==> config.mk <==
export PLATFORM = ihp-sg13g2
export DESIGN_NAME = matrix_column_scanner
export DESIGN_NICKNAME = d
export VERILOG_FILES = /design/src/rtl/matrix_column_scanner.sv
export SDC_FILE = /design/constraint.sdc
export NUM_CORES = 1
export LEC_CHECK = 0
export ABC_AREA = 1
export ABC_CLOCK_PERIOD_IN_PS = 1690
export BUFFER_PORTS_ARGS = -buffer_cell sg13g2_buf_4
export CAP_MARGIN = 20
export CORE_UTILIZATION = 50
export DETAILED_ROUTE_END_ITERATION = 7
export PLACE_DENSITY = 0.77
export SLEW_MARGIN = 10
export SYNTH_ARGS = -nofsm -noshare
export SYNTH_HDL_FRONTEND = slang
export SYNTH_SLANG_ARGS = --single-unit
export TNS_END_PERCENT = 1
==> constraint.sdc <==
create_clock -name clk -period 1.69 [get_ports clk]
set_clock_uncertainty 0.05 [all_clocks]
set_input_delay 0.0845 -clock clk [delete_from_list [all_inputs] [get_ports clk]]
set_output_delay 0.0845 -clock clk [all_outputs]
set_load 0.03 [all_outputs]
==> src/rtl/matrix_column_scanner.sv <==
// -----------------------------------------------------------------------------
// matrix_column_scanner
//
// Multiplexes five 7-bit column patterns onto a 5x7 LED matrix, one column at
// a time. The patterns are snapshotted at the start of every frame, so a
// single frame never shows a mix of two boards. Each column slot is SCAN_DIV
// cycles: BLANK_CYCLES cycles with every column off (anti-ghosting), then
// the column is driven for the rest of the slot.
//
// Optional feature (macro CURSOR_BLINK_EN): the cursor position is
// snapshotted together with the board. On alternate groups of BLINK_FRAMES
// frames the row bit under the cursor is inverted.
//
// Ports:
//   clk          system clock
//   reset        synchronous reset, active-high
//   enable       scan enable; low keeps the matrix dark and the scanner idle
//   col1_in..col5_in  column patterns, bit i = row i (bit 0 = top), 1 = on
//   cursor_col   cursor column 0..4, 5..7 = none   (CURSOR_BLINK_EN only)
//   cursor_row   cursor row 0..6, 7 = none         (CURSOR_BLINK_EN only)
//   matrix_col   column select, active-low, bit 0 = column 1
//   matrix_row   row data, active-high
//   frame_start  one-cycle pulse in the first cycle of every frame
//   col_idx      column currently being scanned, 0..4
// -----------------------------------------------------------------------------
module matrix_column_scanner #(
  parameter int SCAN_DIV     = 50000,
  parameter int BLANK_CYCLES = 2,
  parameter int BLINK_FRAMES = 32
) (
  input  logic       clk,
  input  logic       reset,
  input  logic       enable,
  input  logic [6:0] col1_in,
  input  logic [6:0] col2_in,
  input  logic [6:0] col3_in,
  input  logic [6:0] col4_in,
  input  logic [6:0] col5_in,
`ifdef CURSOR_BLINK_EN
  input  logic [2:0] cursor_col,
  input  logic [2:0] cursor_row,
`endif
  output logic [4:0] matrix_col,
  output logic [6:0] matrix_row,
  output logic       frame_start,
  output logic [2:0] col_idx
);

  localparam int PW = $clog2(SCAN_DIV);
  localparam logic [PW-1:0] PRE_LAST  = PW'(SCAN_DIV - 1);
  localparam logic [PW-1:0] PRE_BLANK = PW'(BLANK_CYCLES);

  // Parameter sanity is checked at elaboration so a bad build never exists.
  if (BLANK_CYCLES < 1 || SCAN_DIV < BLANK_CYCLES + 1 || BLINK_FRAMES < 1) begin : g_param_check
    $error("matrix_column_scanner: illegal SCAN_DIV/BLANK_CYCLES/BLINK_FRAMES");
  end

  typedef enum logic [1:0] {IDLE, BLANK, DRIVE} state_t;

  state_t        state, state_n;
  logic [PW-1:0] prescaler, prescaler_n;
  logic [2:0]    col_idx_n;
  logic          frame_start_n;
  logic          load;        // capture a fresh snapshot this edge
  logic          frame_tick;  // a full frame has just completed
  logic [6:0]    snapshot [5];
  logic [6:0]    cur_data;

  // ---------------------------------------------------------------------------
  // Next-state logic
  // NOTE: every signal gets a default first so no path leaves one unassigned;
  // otherwise synthesis would infer a latch to hold the old value.
  // ---------------------------------------------------------------------------
  always_comb begin
    state_n       = state;
    prescaler_n   = prescaler;
    col_idx_n     = col_idx;
    frame_start_n = 1'b0;
    load          = 1'b0;
    frame_tick    = 1'b0;

    if (!enable) begin
      // Disable wins over everything else, including a frame boundary.
      state_n     = IDLE;
      prescaler_n = '0;
      col_idx_n   = '0;
    end else if (state == IDLE) begin
      state_n       = BLANK;
      prescaler_n   = '0;
      col_idx_n     = '0;
      load          = 1'b1;
      frame_start_n = 1'b1;
    end else if (prescaler == PRE_LAST) begin
      state_n     = BLANK;
      prescaler_n = '0;
      if (col_idx == 3'd4) begin
        col_idx_n     = '0;
        load          = 1'b1;
        frame_start_n = 1'b1;
        frame_tick    = 1'b1;
      end else begin
        col_idx_n = col_idx + 3'd1;
      end
    end else begin
      prescaler_n = prescaler + PW'(1);
      state_n     = (prescaler_n < PRE_BLANK) ? BLANK : DRIVE;
    end
  end

  // ---------------------------------------------------------------------------
  // State registers
  // NOTE: sequential state uses non-blocking assignments so every register
  // samples the pre-edge values, independent of statement order.
  // ---------------------------------------------------------------------------
  always_ff @(posedge clk) begin
    if (reset) begin
      state       <= IDLE;
      prescaler   <= '0;
      col_idx     <= '0;
      frame_start <= 1'b0;
    end else begin
      state       <= state_n;
      prescaler   <= prescaler_n;
      col_idx     <= col_idx_n;
      frame_start <= frame_start_n;
    end
  end

  // NOTE: the snapshot is cleared on reset on purpose: its contents are
  // observable on the pins, so it must never start out undefined.
  always_ff @(posedge clk) begin
    if (reset) begin
      for (int i = 0; i < 5; i++) snapshot[i] <= '0;
    end else if (load) begin
      snapshot[0] <= col1_in;
      snapshot[1] <= col2_in;
      snapshot[2] <= col3_in;
      snapshot[3] <= col4_in;
      snapshot[4] <= col5_in;
    end
  end

  // Column data for the current slot; col_idx never exceeds 4.
  always_comb begin
    case (col_idx)
      3'd0:    cur_data = snapshot[0];
      3'd1:    cur_data = snapshot[1];
      3'd2:    cur_data = snapshot[2];
      3'd3:    cur_data = snapshot[3];
      default: cur_data = snapshot[4];
    endcase
  end

`ifdef CURSOR_BLINK_EN
  localparam int BW = (BLINK_FRAMES > 1) ? $clog2(BLINK_FRAMES) : 1;

  logic [BW-1:0] blink_cnt;
  logic          blink_phase;
  logic [2:0]    snap_ccol;
  logic [2:0]    snap_crow;
  logic          cursor_hit;

  always_ff @(posedge clk) begin
    if (reset) begin
      blink_cnt   <= '0;
      blink_phase <= 1'b0;
      snap_ccol   <= 3'd7;
      snap_crow   <= 3'd7;
    end else begin
      if (load) begin
        snap_ccol <= cursor_col;
        snap_crow <= cursor_row;
      end
      if (frame_tick) begin
        if (blink_cnt == BW'(BLINK_FRAMES - 1)) begin
          blink_cnt   <= '0;
          blink_phase <= ~blink_phase;
        end else begin
          blink_cnt <= blink_cnt + BW'(1);
        end
      end
    end
  end

  assign cursor_hit = blink_phase && (snap_ccol <= 3'd4) && (snap_crow <= 3'd6) &&
                      (snap_ccol == col_idx);
`endif

  // Outputs are decoded from registered state only.
  always_comb begin
    matrix_col = 5'b11111;
    matrix_row = 7'b0;
    if (state == DRIVE) begin
      matrix_col = ~(5'b00001 << col_idx);
      matrix_row = cur_data;
`ifdef CURSOR_BLINK_EN
      if (cursor_hit) matrix_row = cur_data ^ (7'b0000001 << snap_crow);
`endif
    end
  end

endmodule

# --- Yosys cells after proc, flatten, opt, wreduce, memory -nomap -nowiden ---
# Memory sizes are Yosys's and may differ from the RTL's.
# Index checks and enable logic that the tools add are counted.
classes:
  bitwise_logic: 7
  reduce_logical: 5
  magnitude_cmp: 1
  mux: 21
  shift: 1
  eq_ne: 6
  n_addsub: 2
ops:
  columns: ["operator", "count"]
  rows:
  - ["7-bit 2-to-1 mux", 6]
  - ["7-bit one-hot mux with 4 select lines", 1]
  - ["16-bit by 1-bit adder with 16-bit output, second input constant", 1]
  - ["16-bit == test, second input constant", 1]
  - ["16-bit by 2-bit < comparator with 1-bit output, second input constant", 1]
  - ["1-bit 2-to-1 mux", 11]
  - ["3-bit by 2-bit == test with 1-bit output, second input constant", 2]
  - ["5-bit 2-to-1 mux", 1]
  - ["5-bit NOT", 1]
  - ["1-bit OR", 5]
  - ["1-bit by 3-bit left shift with 5-bit output, first input constant", 1]
  - ["4-bit OR reduction", 1]
  - ["3-bit by 1-bit adder with 3-bit output, second input constant", 1]
  - ["3-bit by 1-bit == test with 1-bit output, second input constant", 1]
  - ["3-bit == test, second input constant", 1]
  - ["3-bit logical NOT", 1]
  - ["3-bit 2-to-1 mux", 1]
  - ["3-bit OR reduction", 1]
  - ["2-bit == test, second input constant", 1]
  - ["2-bit logical NOT", 1]
  - ["2-bit 2-to-1 mux", 1]
  - ["2-bit OR reduction", 1]
  - ["1-bit NOT", 1]
totals:
  mem_count: 1
  ff_bits: 22
  input_bits: 38
  output_inout_bits: 16
  wordCells: 49
  ramBits: 35
mem_list:
  columns: ["memory", "words", "word_bits", "read_ports", "rd_ports_with_merged_regs", "wr", "line", "text"]
  rows:
  - ["snapshot", 5, 7, 5, 0, 5, "66", "logic [6:0] snapshot [5];"]

# --- Longest topological paths before layout ---
# Gate-level depths: netlist of run 1.
depth:
  depth_word: 9
  depth_mapped: 15
  mapped_depth_nobuf: 15

# --- Least setup slack after synthesis of run 1 ---
# OpenSTA, ideal clock, no wires.
synth_timing:
  kind: "reg2reg"
  start: "register prescaler[0]"
  end: "register state[1]"
  setup_slack_ns: 0.059
  required_ns: 1.523
  t_arrival_ns: 1.464
  synth_period_minus_slack_ns: 1.631
  n_path_buf: 0
  path_stages_with_launch: 12
  setup_ns: 0.117
  cell_sequence: "dfrbpq_1 nand3_1 nor2_2 nand4_1 nor2_2 nand2_2 nor2_2 nand3_1 nor3_2 xnor2_1 nand3_1 and2_1"
synth_between:
  elab_chain_cells: 3
  elab_cells_between_ends: 5
  classes_between: "add/sub: 1; order compare: 1; eq/ne: 1; mux: 1; reduce/logical: 1"
synth_lines:
  columns: ["item", "line", "text"]
  rows:
  - ["start, declared", "61", "logic [PW-1:0] prescaler, prescaler_n;"]
  - ["start signal, assigned", "123", "prescaler <= prescaler_n;"]
  - ["16-bit by 1-bit adder with 16-bit output", "105", "prescaler_n = prescaler + PW'(1);"]
  - ["16-bit by 2-bit < comparator with 1-bit output", "106", "state_n = (prescaler_n < PRE_BLANK) ? BLANK : DRIVE;"]
  - ["2-bit 2-to-1 mux", "106", null]
  - ["end signal, assigned", "122", "state <= state_n;"]
  - ["end, declared", "60", "state_t state, state_n;"]
# Parallel ways exist; a longest one is shown, timed or not.
# A chain may end at the register's enable or synchronous reset.

# --- Final worst setup path of run 1 ---
layout_timing:
  start: "register prescaler[1]"
  end: "register state[0]"
layout_between:
  elab_chain_cells: 5
  elab_cells_between_ends: 6
  classes_between: "add/sub: 1; order compare: 1; eq/ne: 1; mux: 3"
layout_lines:
  columns: ["item", "line", "text"]
  rows:
  - ["16-bit by 1-bit adder with 16-bit output", "105", null]
  - ["16-bit by 2-bit < comparator with 1-bit output", "106", null]
  - ["2-bit 2-to-1 mux", "106", null]
  - ["1-bit 2-to-1 mux *", "93", "end else if (prescaler == PRE_LAST) begin"]
  - ["1-bit 2-to-1 mux *", "87", "end else if (state == IDLE) begin"]
# Every way passes the cells marked *; elsewhere a longest branch is shown, timed or not.

==> impl_metrics.tcl, run 1 <==
set metrics [dict create \
    nets 570 \
    root_buffer "buf_4" \
    cts.clk_slew.worst_paths_ns 0.03 \
    antenna_found_initial 0 \
    period_share_pct 98.5 \
    utilization_pct 76.8 \
    grt_first_pass_wirelength_um 17100 \
    violations "max-fanout violations" \
    critPathKind "reg -> reg" \
    num_antenna_cells 0 \
    finalHoldViolCount 0 \
    reg2reg_to "state[0]$_SDFF_PP0_" \
    crit_fanout 5 \
    rrSetupSlack_ns 0.02 \
    fin_cells 537 \
    switching_share_pct 15.4 \
    wl_metal4_um 226 \
    crit_chain "nand3_1, nor2_2, nand4_1, nor2_2, nand2_2, nor2_2, nand3_1, buf_4, xnor2_1, nor2b_2, nand3_1, a21oi_1" \
    min_period_ns 1.67 \
    ir_drop_v 0.00719 \
    worstPathArrival_ns 1.82 \
    hold_path_class "in -> reg" \
    port_buffers 53 \
    cp.required_ns 1.84 \
    die_h_um 135 \
    grt_usage_pct 8.54 \
    fin_tns_setup_ns 0 \
    synth_cells 339 \
    min_to "snapshot[0][21]$_SDFFCE_PN0P_" \
    finalSetupViolations 0 \
    ys_ff_latch 57 \
    leakage_nw 203 \
    coreArea_um2 9810 \
    synth.distinct_cells 22 \
    hold_start "enable" \
    drv_fanout 1 \
    yosys.area.top_type "dfrbpq_1" \
    fp.dieArea_um2 18300 \
    dp.cells 463 \
    pwr-share-seq_pct 59.0 \
    first_pass_iters 4 \
    gp_congestion 0.506 \
    route.metal3.wl_um 4460 \
    grt_max_degree 17 \
    rsz0062_at_grt "true" \
    clk_latency_ns 0.33 \
    grt_overflow 0 \
    dpl.hpwl_um 7560 \
    maxSlewHeadroom_pct 90.1 \
    crit_buf_inv 1 \
    dr_total_vias 2698 \
    syn_area_um2 5040 \
    area_growth_pct 49.4 \
    start_kind "flop" \
    seq_area_frac_synth_pct 55.4 \
    power.internal_mw 2.73 \
    metal2_length_um 6170 \
    cp_num_cells 12 \
    routedWlPerCell_um 20.2 \
    drt_iter0_markers 203 \
    cts.path.max_buffers 2 \
    nWellTaps 0 \
    path_delay_family "simple AND/OR/NAND/NOR gates" \
    synth_warnings 1 \
    worst_slew_pin_slew_ns 0.248 \
    report.final.slew_viol_count 0 \
    rr_worst_depth 12 \
    ctsHtreeMaxLevel 4 \
    via_per_inst 5.02 \
    clockPowerShare_pct 34.7 \
    clock_sinks 57 \
    slowest_stage "dfrbpq_2" \
    cts_tree "built" \
    slowest_delay_ns 0.18 \
    drv_cap 0 \
    ioPinCount 54 \
    avgSynthCellArea_um2 14.9 \
    wl_um 10900 \
    cts-buffers-inserted 17 \
    drive_above_1_share_pct 17.3 \
    combPwrFrac_pct 6.3 \
    crit_path_end_kind "flop" \
    final_antenna_net_count 0 \
    ys_top_cells_by_area "dfrbpq_1 (55%), nand2_1 (10%), o21ai_1 (7.0%)" \
    drcViolationCount 0 \
    max_freq_ghz 0.600 \
    netSwitchingPower_mw 0.498 \
    rr_startpoint "prescaler[1]$_SDFF_PP0_" \
    power_density_nw_per_um2 428 \
    status "finished with violations" \
    start_util_pct 51.4 \
    hold_depth 8 \
    row_count 26 \
    nFillCells 408 \
    grt_pass1_vias 2779 \
    synth_top_area_share_pct 55.4 \
    die_w_um 135 \
]
[how the worst max path moves through the flow]
stage	from	endpoint	slack (ns)
6_report	prescaler[1]$_SDFF_PP0_	state[0]$_SDFF_PP0_	0.02
5_1_grt	prescaler[1]$_SDFF_PP0_	state[0]$_SDFF_PP0_	-0.11
4_1_cts	col_idx[0]$_SDFFE_PP0P_	matrix_row[3]	0.02
3_5_place_dp	prescaler[0]$_SDFF_PP0_	state[0]$_SDFF_PP0_	0.06
3_3_place_gp	prescaler[0]$_SDFF_PP0_	state[1]$_SDFF_PP0_	0.13
2_1_floorplan	prescaler[0]$_SDFF_PP0_	state[1]$_SDFF_PP0_	0.06
[tightest hold or removal path: stages]
cell     delay (ns)
buf_4          0.06
inv_1          0.05
a21oi_1        0.04
o21ai_1        0.06
nor2_2         0.05
buf_8          0.09
nand2_1        0.04
o21ai_1        0.04
[cells in the final DEF (no fill, tap or decap), types with 6 or more instances in the layout]
master	count
nand3_1	11
o21ai_1	39
tiehi	57
inv_1	66
a21oi_1	13
buf_8	17
nor2_1	29
buf_4	55
a221oi_1	6
dlygate4sd3_1	37
dfrbpq_1	55
nor2_2	7
a22oi_1	7
nand2_1	70
buf_1	31
xnor2_1	8
[cell families (layout without fill, tap and decap cells)]
group           count (synthesis)  in the layout  share of synthesized area [%]
simple gates                  139            139                           21.8
buf+inv                        69            211                           7.77
compound gates                 65             65                           12.6
flops                          57             57                           55.4
xor+xnor                        8              8                           2.30
other cells                     1             57                          0.144
[metrics by stage]
step / cell area (um2) / hold WS, ns / setup slack, ns / total power, mW
after floorplan: 5450 / 0.134 / 0.0588 / 1.99
after global placement: 6340 / 0.200 / 0.129 / 2.06
after detailed placement: 6340 / 0.200 / 0.0558 / 2.06
after CTS: 7380 / 0.168 / 0.0171 / 3.23
after global routing: 7540 / 0.222 / -0.113 / 3.33
final: 7540 / 0.171 / 0.0246 / 3.23
[power groups by stage]
stage	Sequential, mW	Clock [mW]	Combinational, mW
4_1_cts	1.90	1.13	0.193
3_5_place_dp	1.92	0	0.139
5_1_grt	1.91	1.21	0.222
3_3_place_gp	1.92	0	0.136
2_1_floorplan	1.92	0	0.0672
6_report	1.90	1.12	0.202
[layout make-up]
| class | count | area [um2] | share of cell area (%) |
|---|---|---|---|
| Clock buffer | 17 | 392 | 5.20 |
| Timing Repair Buffer | 127 | 1670 | 22.2 |
| Sequential cell | 57 | 2800 | 37.1 |
| Clock inverter | 7 | 38.1 | 0.506 |
| Multi-Input combinational cell | 212 | 1890 | 25.1 |
| Inverter | 60 | 328 | 4.36 |
| Tie cell | 57 | 414 | 5.49 |
[routing by layer]
metal	share of wire (%)	GRT usage, %	vias up
Metal1	-	-	1455
Metal5	0.092	0	-
Metal4	2.1	0.0517	4
Metal3	41	12.6	53
Metal2	57	22.7	1186
[what timing repair did]
item	in CTS	in global routing
gates resized for setup	1	14
pin swaps	0	9
hold buffers	37	0
hold endpoints to repair	36	0
setup buffers	0	13
endpoints found under the setup margin	3	17
[synth_stat cells (all sizes together)]
library cell,number
nand2,72
inv,60
dfrbpq,57
o21ai,39
nor2,36
a21oi,13
nand3,11
buf,9
xnor2,8
a22oi,7
a221oi,6
nor3,6
nor2b,5
nand4,3
nand2b,2
nor4,2
and2,1
and3,1
tiehi,1
[registers in the layout, indices dropped and copies added, names as in the netlist]
signal / count
snapshot: 35
prescaler: 16
col_idx: 3
state: 2
frame_start: 1
Power figures use the tool's default switching activity.
==> run 2, diff against run 1 <==
--- a/config.mk
+++ b/config.mk
@@ -5,13 +5,12 @@
 export SDC_FILE = /design/constraint.sdc
 export NUM_CORES = 1
 export LEC_CHECK = 0
-export ABC_AREA = 1
 export ABC_CLOCK_PERIOD_IN_PS = 1690
 export BUFFER_PORTS_ARGS = -buffer_cell sg13g2_buf_4
 export CAP_MARGIN = 20
-export CORE_UTILIZATION = 50
+export CORE_UTILIZATION = 52
 export DETAILED_ROUTE_END_ITERATION = 7
-export PLACE_DENSITY = 0.77
+export PLACE_DENSITY = 0.78
 export SLEW_MARGIN = 10
 export SYNTH_ARGS = -nofsm -noshare
 export SYNTH_HDL_FRONTEND = slang
==> run 2 against run 1 <==
The flow still finishes with violations (max-fanout violations); synthesized cell count decreased by 5.0%; utilization decreased by 1.9 points; die area increased by 7.9%; synthesized area increased by 15%; clock-buffer cell count unchanged; sequential share of layout area decreased by 2.3 points; largest cell class unchanged; highest routed layer is now Metal4.
==> impl_metrics.tcl, run 2 <==
set metrics [dict create \
    drv_fanout 1 \
    final_antenna_net_count 0 \
    period_share_pct 94.7 \
    row_count 27 \
    routedWlPerCell_um 21.4 \
    start_kind "flop" \
    violations "max-fanout violations" \
    drt_iter0_markers 140 \
    slowest_delay_ns 0.29 \
    ys_top_cells_by_area "dfrbpq_1 (48%), mux2_1 (13%), nor2b_1 (12%)" \
    worstPathArrival_ns 1.76 \
    gp_congestion 0.463 \
    path_delay_family "simple AND/OR/NAND/NOR gates" \
    wl_metal4_um 359 \
    port_buffers 53 \
    seq_area_frac_synth_pct 48.1 \
    via_per_inst 5.31 \
    worst_slew_pin_slew_ns 0.324 \
    route.metal3.wl_um 4170 \
    first_pass_iters 4 \
    drv_cap 0 \
    largest_reg_flops 35 \
    die_h_um 141 \
    wl_um 10700 \
    coreArea_um2 10700 \
    grt_overflow 0 \
    clock_sinks 57 \
    postCtsSetupRepairBufs 0 \
    hold_path_class "reg -> reg" \
    cts_tree "built" \
    drive_above_1_share_pct 16.9 \
    reg_top3 "snapshot (35), prescaler (16), col_idx (3)" \
    start_util_pct 54.1 \
    crit_chain "and4_1, and4_2, nand3_1, a21oi_2, buf_8, mux2_1" \
    power_density_nw_per_um2 413 \
    grt_max_degree 17 \
    finalHoldViolCount 0 \
    ys.flop_type "dfrbpq_1" \
    leakage_nw 242 \
    crit_buf_inv 1 \
    min_period_ns 1.60 \
    fin_tns_setup_ns 0 \
    synth.distinct_cells 30 \
    final_common_cell "nor2b_1" \
    synth.most_common_cell "nor2b_1" \
    synth_top_area_share_pct 48.1 \
    crit_fanout 8 \
    nWellTaps 0 \
    dr_total_vias 2664 \
    syn_area_um2 5810 \
    ir_drop_v 0.00490 \
    clk_latency_ns 0.33 \
    grt_first_pass_wirelength_um 17500 \
    finalSetupViolations 0 \
    synth_warnings 1 \
    dpl.hpwl_um 7910 \
    nets 535 \
    crit_path_end_kind "flop" \
    metal2_length_um 6210 \
    maxSlewHeadroom_pct 87.1 \
    ys_top_cells_by_count "nor2b_1 (80), dfrbpq_1 (57), mux2_1 (42), nor2_1 (22), a22oi_1 (14)" \
    grt_pass1_vias 2786 \
    cp.required_ns 1.85 \
    ys_ff_latch 57 \
    ctsHtreeMaxLevel 4 \
    die_w_um 141 \
    nFillCells 413 \
    synth_cells 322 \
    avgSynthCellArea_um2 18.0 \
    cts.clk_slew.worst_paths_ns 0.03 \
    max_freq_ghz 0.625 \
    cts.path.max_buffers 2 \
    slowest_stage "a21oi_2" \
    antenna_found_initial 0 \
    yosys.area.top_type "dfrbpq_1" \
    utilization_pct 74.9 \
    root_buffer "buf_4" \
    report.final.slew_viol_count 0 \
    grt_usage_pct 8.00 \
    area_growth_pct 38.4 \
    drcViolationCount 0 \
    ioPinCount 54 \
    layout_common_cells "nor2b_1 (79), tiehi (57), dfrbpq_1 (56)" \
    critPathKind "reg -> reg" \
    fp.dieArea_um2 19800 \
    status "finished with violations" \
    cts-buffers-inserted 17 \
    largest_register "snapshot" \
    rsz0062_at_grt "false" \
    num_antenna_cells 0 \
]
==> run 2: final timing paths <==
kind / slack (ns) / to / cells past startpoint / from
min: 0.29 / prescaler[0]$_SDFF_PP0_ / 1 / prescaler[0]$_SDFF_PP0_
min reg2reg: 0.29 / prescaler[0]$_SDFF_PP0_ / 1 / prescaler[0]$_SDFF_PP0_
max: 0.09 / snapshot[0][27]$_SDFFCE_PN0P_ / 6 / prescaler[1]$_SDFF_PP0_
max reg2reg: 0.09 / snapshot[0][27]$_SDFFCE_PN0P_ / 6 / prescaler[1]$_SDFF_PP0_
==> run 2: timing repair <==
item,4_1_cts,5_1_grt
endpoints found under the hold margin,37,0
hold buffers,38,0
endpoints found under the setup margin,0,7
gates resized for setup,0,7
==> run 2: layout make-up <==
type	instances	area (um2)	share of cell area, %
flip-flops and latches	57	2790	34.8
multi-input cells	239	2690	33.5
repair buffers	121	1680	21.0
tie cells	57	414	5.15
clock buffers	17	392	4.88
clock inverters	7	38.1	0.474
inverters	4	21.8	0.271
==> run 2: logic make-up after synthesis <==
family	synth area share (%)
multiplexers	13.1
AO/OA/AOI/OAI	5.18
other	0.125
buffers and inverters	5.62
XOR/XNOR	4.25
flip-flops	48.1
AND/OR/NAND/NOR	23.6
==> run 2: metal layers <==
layer   share of wire (%)  global-route usage (%)  up-vias
Metal1                  -                       -     1426
Metal2                 58                    22.4     1182
Metal3                 39                    11.0       56
Metal4                3.3                   0.118        0
Metal5                  0                       0        -
==> run 2: power breakdown <==
group          internal (mW)  switching, mW  total [mW]
clock network          0.724          0.397        1.12
registers               1.89         0.0178        1.91
logic                  0.197         0.0918       0.289
==> run 2: through the flow <==
stage	area, um2	power, mW	setup slack (ns)	hold slack [ns]	cells
4_1_cts	8010	3.34	0.0239	0.294	502
6_report	8040	3.32	0.0901	0.287	502
3_5_place_dp	6960	2.16	0.115	0.223	440
5_1_grt	8040	3.44	0.0123	0.313	502
2_1_floorplan	6210	2.09	0.321	0.142	378
3_3_place_gp	6960	2.15	0.149	0.227	440
==> run 3, diff against run 2 <==
--- a/config.mk
+++ b/config.mk
@@ -10,7 +10,9 @@
 export CAP_MARGIN = 20
 export CORE_UTILIZATION = 52
 export DETAILED_ROUTE_END_ITERATION = 7
+export GPL_TIMING_DRIVEN = 0
 export PLACE_DENSITY = 0.78
+export REMOVE_ABC_BUFFERS = 1
 export SLEW_MARGIN = 10
 export SYNTH_ARGS = -nofsm -noshare
 export SYNTH_HDL_FRONTEND = slang
==> run 3 against run 2 <==
The flow still finishes with violations (max-fanout violations); global-route usage grew 0.23 points; worst hold slack worse by 0.20 ns; critical path depth grew 2; design area increased by 0.14%; via count shrank 0.38%; utilization increased by 0.10 points; sequential power about the same; first-iteration DRC count is 27% higher; power barely moved; clock-buffer cell count stayed put; clock power barely moved; critical path type is now reg -> out; largest cell class unchanged; largest power group unchanged; highest routed layer unchanged.
==> impl_metrics.tcl, run 3 (synthesized netlist as in run 2, its figures left out) <==
set metrics [dict create \
    grt_overflow 0 \
    first_pass_iters 4 \
    design_area_um2 8050 \
    min_period_ns 1.60 \
    area_growth_pct 38.6 \
    power.internal_mw 2.81 \
    power_density_nw_per_um2 412 \
    fin_tns_setup_ns 0 \
    via_per_inst 5.30 \
    clk_latency_ns 0.33 \
    worstPathArrival_ns 1.46 \
    final_antenna_net_count 0 \
    ir_drop_v 0.00481 \
    num_antenna_cells 0 \
    dpl_cell_area_um2 6870 \
    fp.dieArea_um2 19800 \
    dpl.hpwl_um 7990 \
    grt_usage_pct 8.24 \
    worst_slew_pin_slew_ns 0.335 \
    leakage_nw 234 \
    power.total_mw 3.32 \
    nFillCells 446 \
    cp.required_ns 1.56 \
    status "finished with violations" \
    dr_total_vias 2654 \
    die_w_um 141 \
    antenna_found_initial 0 \
    ctsHtreeMaxLevel 4 \
    cts.path.max_buffers 2 \
    crit_chain "buf_8, buf_8, nor2b_2, buf_8, a22oi_1, o21ai_1, nor2b_2, buf_4" \
    nets 534 \
    drv_cap 0 \
    final_common_cell "nor2b_1" \
    drive_above_1_share_pct 18.6 \
    drcViolationCount 0 \
    root_buffer "buf_4" \
    drt_iter0_markers 178 \
    reg_top3 "snapshot (35), prescaler (16), col_idx (3)" \
    coreArea_um2 10700 \
    drv_fanout 1 \
    cts_tree "built" \
    slowest_delay_ns 0.22 \
    row_count 27 \
    layout_common_cells "nor2b_1 (77), buf_4 (60), tiehi (57)" \
    slowest_stage "dfrbpq_2" \
    dp_slack_ns -0.287 \
    crit_top_cell "buf_8" \
    largest_register "snapshot" \
    route.metal3.wl_um 4400 \
    routedWlPerCell_um 22.7 \
    wl_um 11400 \
    netSwitchingPower_mw 0.512 \
    die_h_um 141 \
    max_freq_ghz 0.626 \
    gp_congestion 0.490 \
    cts-buffers-inserted 17 \
    grt_first_pass_wirelength_um 18000 \
    combPwrFrac_pct 8.6 \
    wl_metal4_um 665 \
    hold_path_class "in -> reg" \
    largest_reg_flops 35 \
    clockPowerShare_pct 33.9 \
    start_util_pct 54.1 \
    violations "max-fanout violations" \
    nWellTaps 0 \
    report.final.slew_viol_count 0 \
    period_share_pct 94.5 \
    finalSetupViolations 0 \
    metal2_length_um 6310 \
    critPathKind "reg -> out" \
    grt_pass1_vias 2786 \
    crit_fanout 8 \
    switching_share_pct 15.4 \
    pwr-share-seq_pct 57.6 \
    ioPinCount 54 \
    maxSlewHeadroom_pct 86.6 \
    port_buffers 53 \
    clock_sinks 57 \
    setup_ws_ns 0.0931 \
    grt_max_degree 17 \
    start_kind "flop" \
    cts.clk_slew.worst_paths_ns 0.03 \
    crit_path_end_kind "output pin" \
    finalHoldViolCount 0 \
]
## run 3: layer usage
layer / share of wire (%) / up-vias / GRT usage [%]
Metal5: 0 / - / 0
Metal4: 5.8 / 0 / 0.142
Metal3: 39 / 86 / 11.4
Metal2: 55 / 1141 / 22.8
Metal1: - / 1427 / -
## run 3: final cells by class
| type | instances | area, um2 | share of cell area, % |
|---|---|---|---|
| timing repair buffer | 120 | 1680 | 20.9 |
| tie | 57 | 414 | 5.14 |
| clock buffer | 17 | 392 | 4.87 |
| multi-input combinational | 239 | 2710 | 33.7 |
| clock inverter | 7 | 38.1 | 0.474 |
| sequential | 57 | 2790 | 34.7 |
| inverter | 4 | 21.8 | 0.271 |
## run 3: power by group through the flow
stage | clock network (mW) | logic, mW | registers, mW
4_1_cts | 1.14 | 0.275 | 1.91
6_report | 1.12 | 0.285 | 1.91
2_1_floorplan | 0 | 0.137 | 1.92
5_1_grt | 1.21 | 0.306 | 1.91
3_3_place_gp | 0 | 0.210 | 1.92
3_5_place_dp | 0 | 0.218 | 1.93
## run 3: critical path, delay by kind of cell (launching register included)
kind | cells | cell delay (ns)
AOI/OAI and AO/OA | 2 | 0.24
buffers and inverters | 4 | 0.43
DFF | 1 | 0.22
and+or+nand+nor | 2 | 0.26
## run 3: per-stage QoR
| stage | hold slack (ns) | util, % | cells |
|---|---|---|---|
| final | 0.0923 | 75.0 | 501 |
| after global routing | 0.0964 | 75.0 | 501 |
| after CTS | 0.0712 | 74.1 | 497 |
| after detailed placement | 0.242 | 64.1 | 437 |
| after global placement | 0.221 | 62.3 | 410 |
| after floorplan | 0.142 | - | 357 |
## run 3: path summary, 6_finish.rpt
kind                                start                            end  slack, ns  depth (start not counted)
hold reg to reg   prescaler[0]$_SDFF_PP0_        prescaler[0]$_SDFF_PP0_       0.29                          1
setup / recovery  col_idx[0]$_SDFFE_PP0P_                  matrix_row[2]       0.09                          8
setup reg to reg  prescaler[1]$_SDFF_PP0_  snapshot[0][34]$_SDFFCE_PN0P_       0.10                          7
hold / removal                      reset   snapshot[0][7]$_SDFFCE_PN0P_       0.09                          4
## run 3: repair_timing
action,4_1_cts,5_1_grt
endpoints found under the setup margin,36,39
gates resized for setup,17,13
hold buffers,36,0
hold endpoints to repair,37,0
pin swaps,0,5
setup buffers,0,4
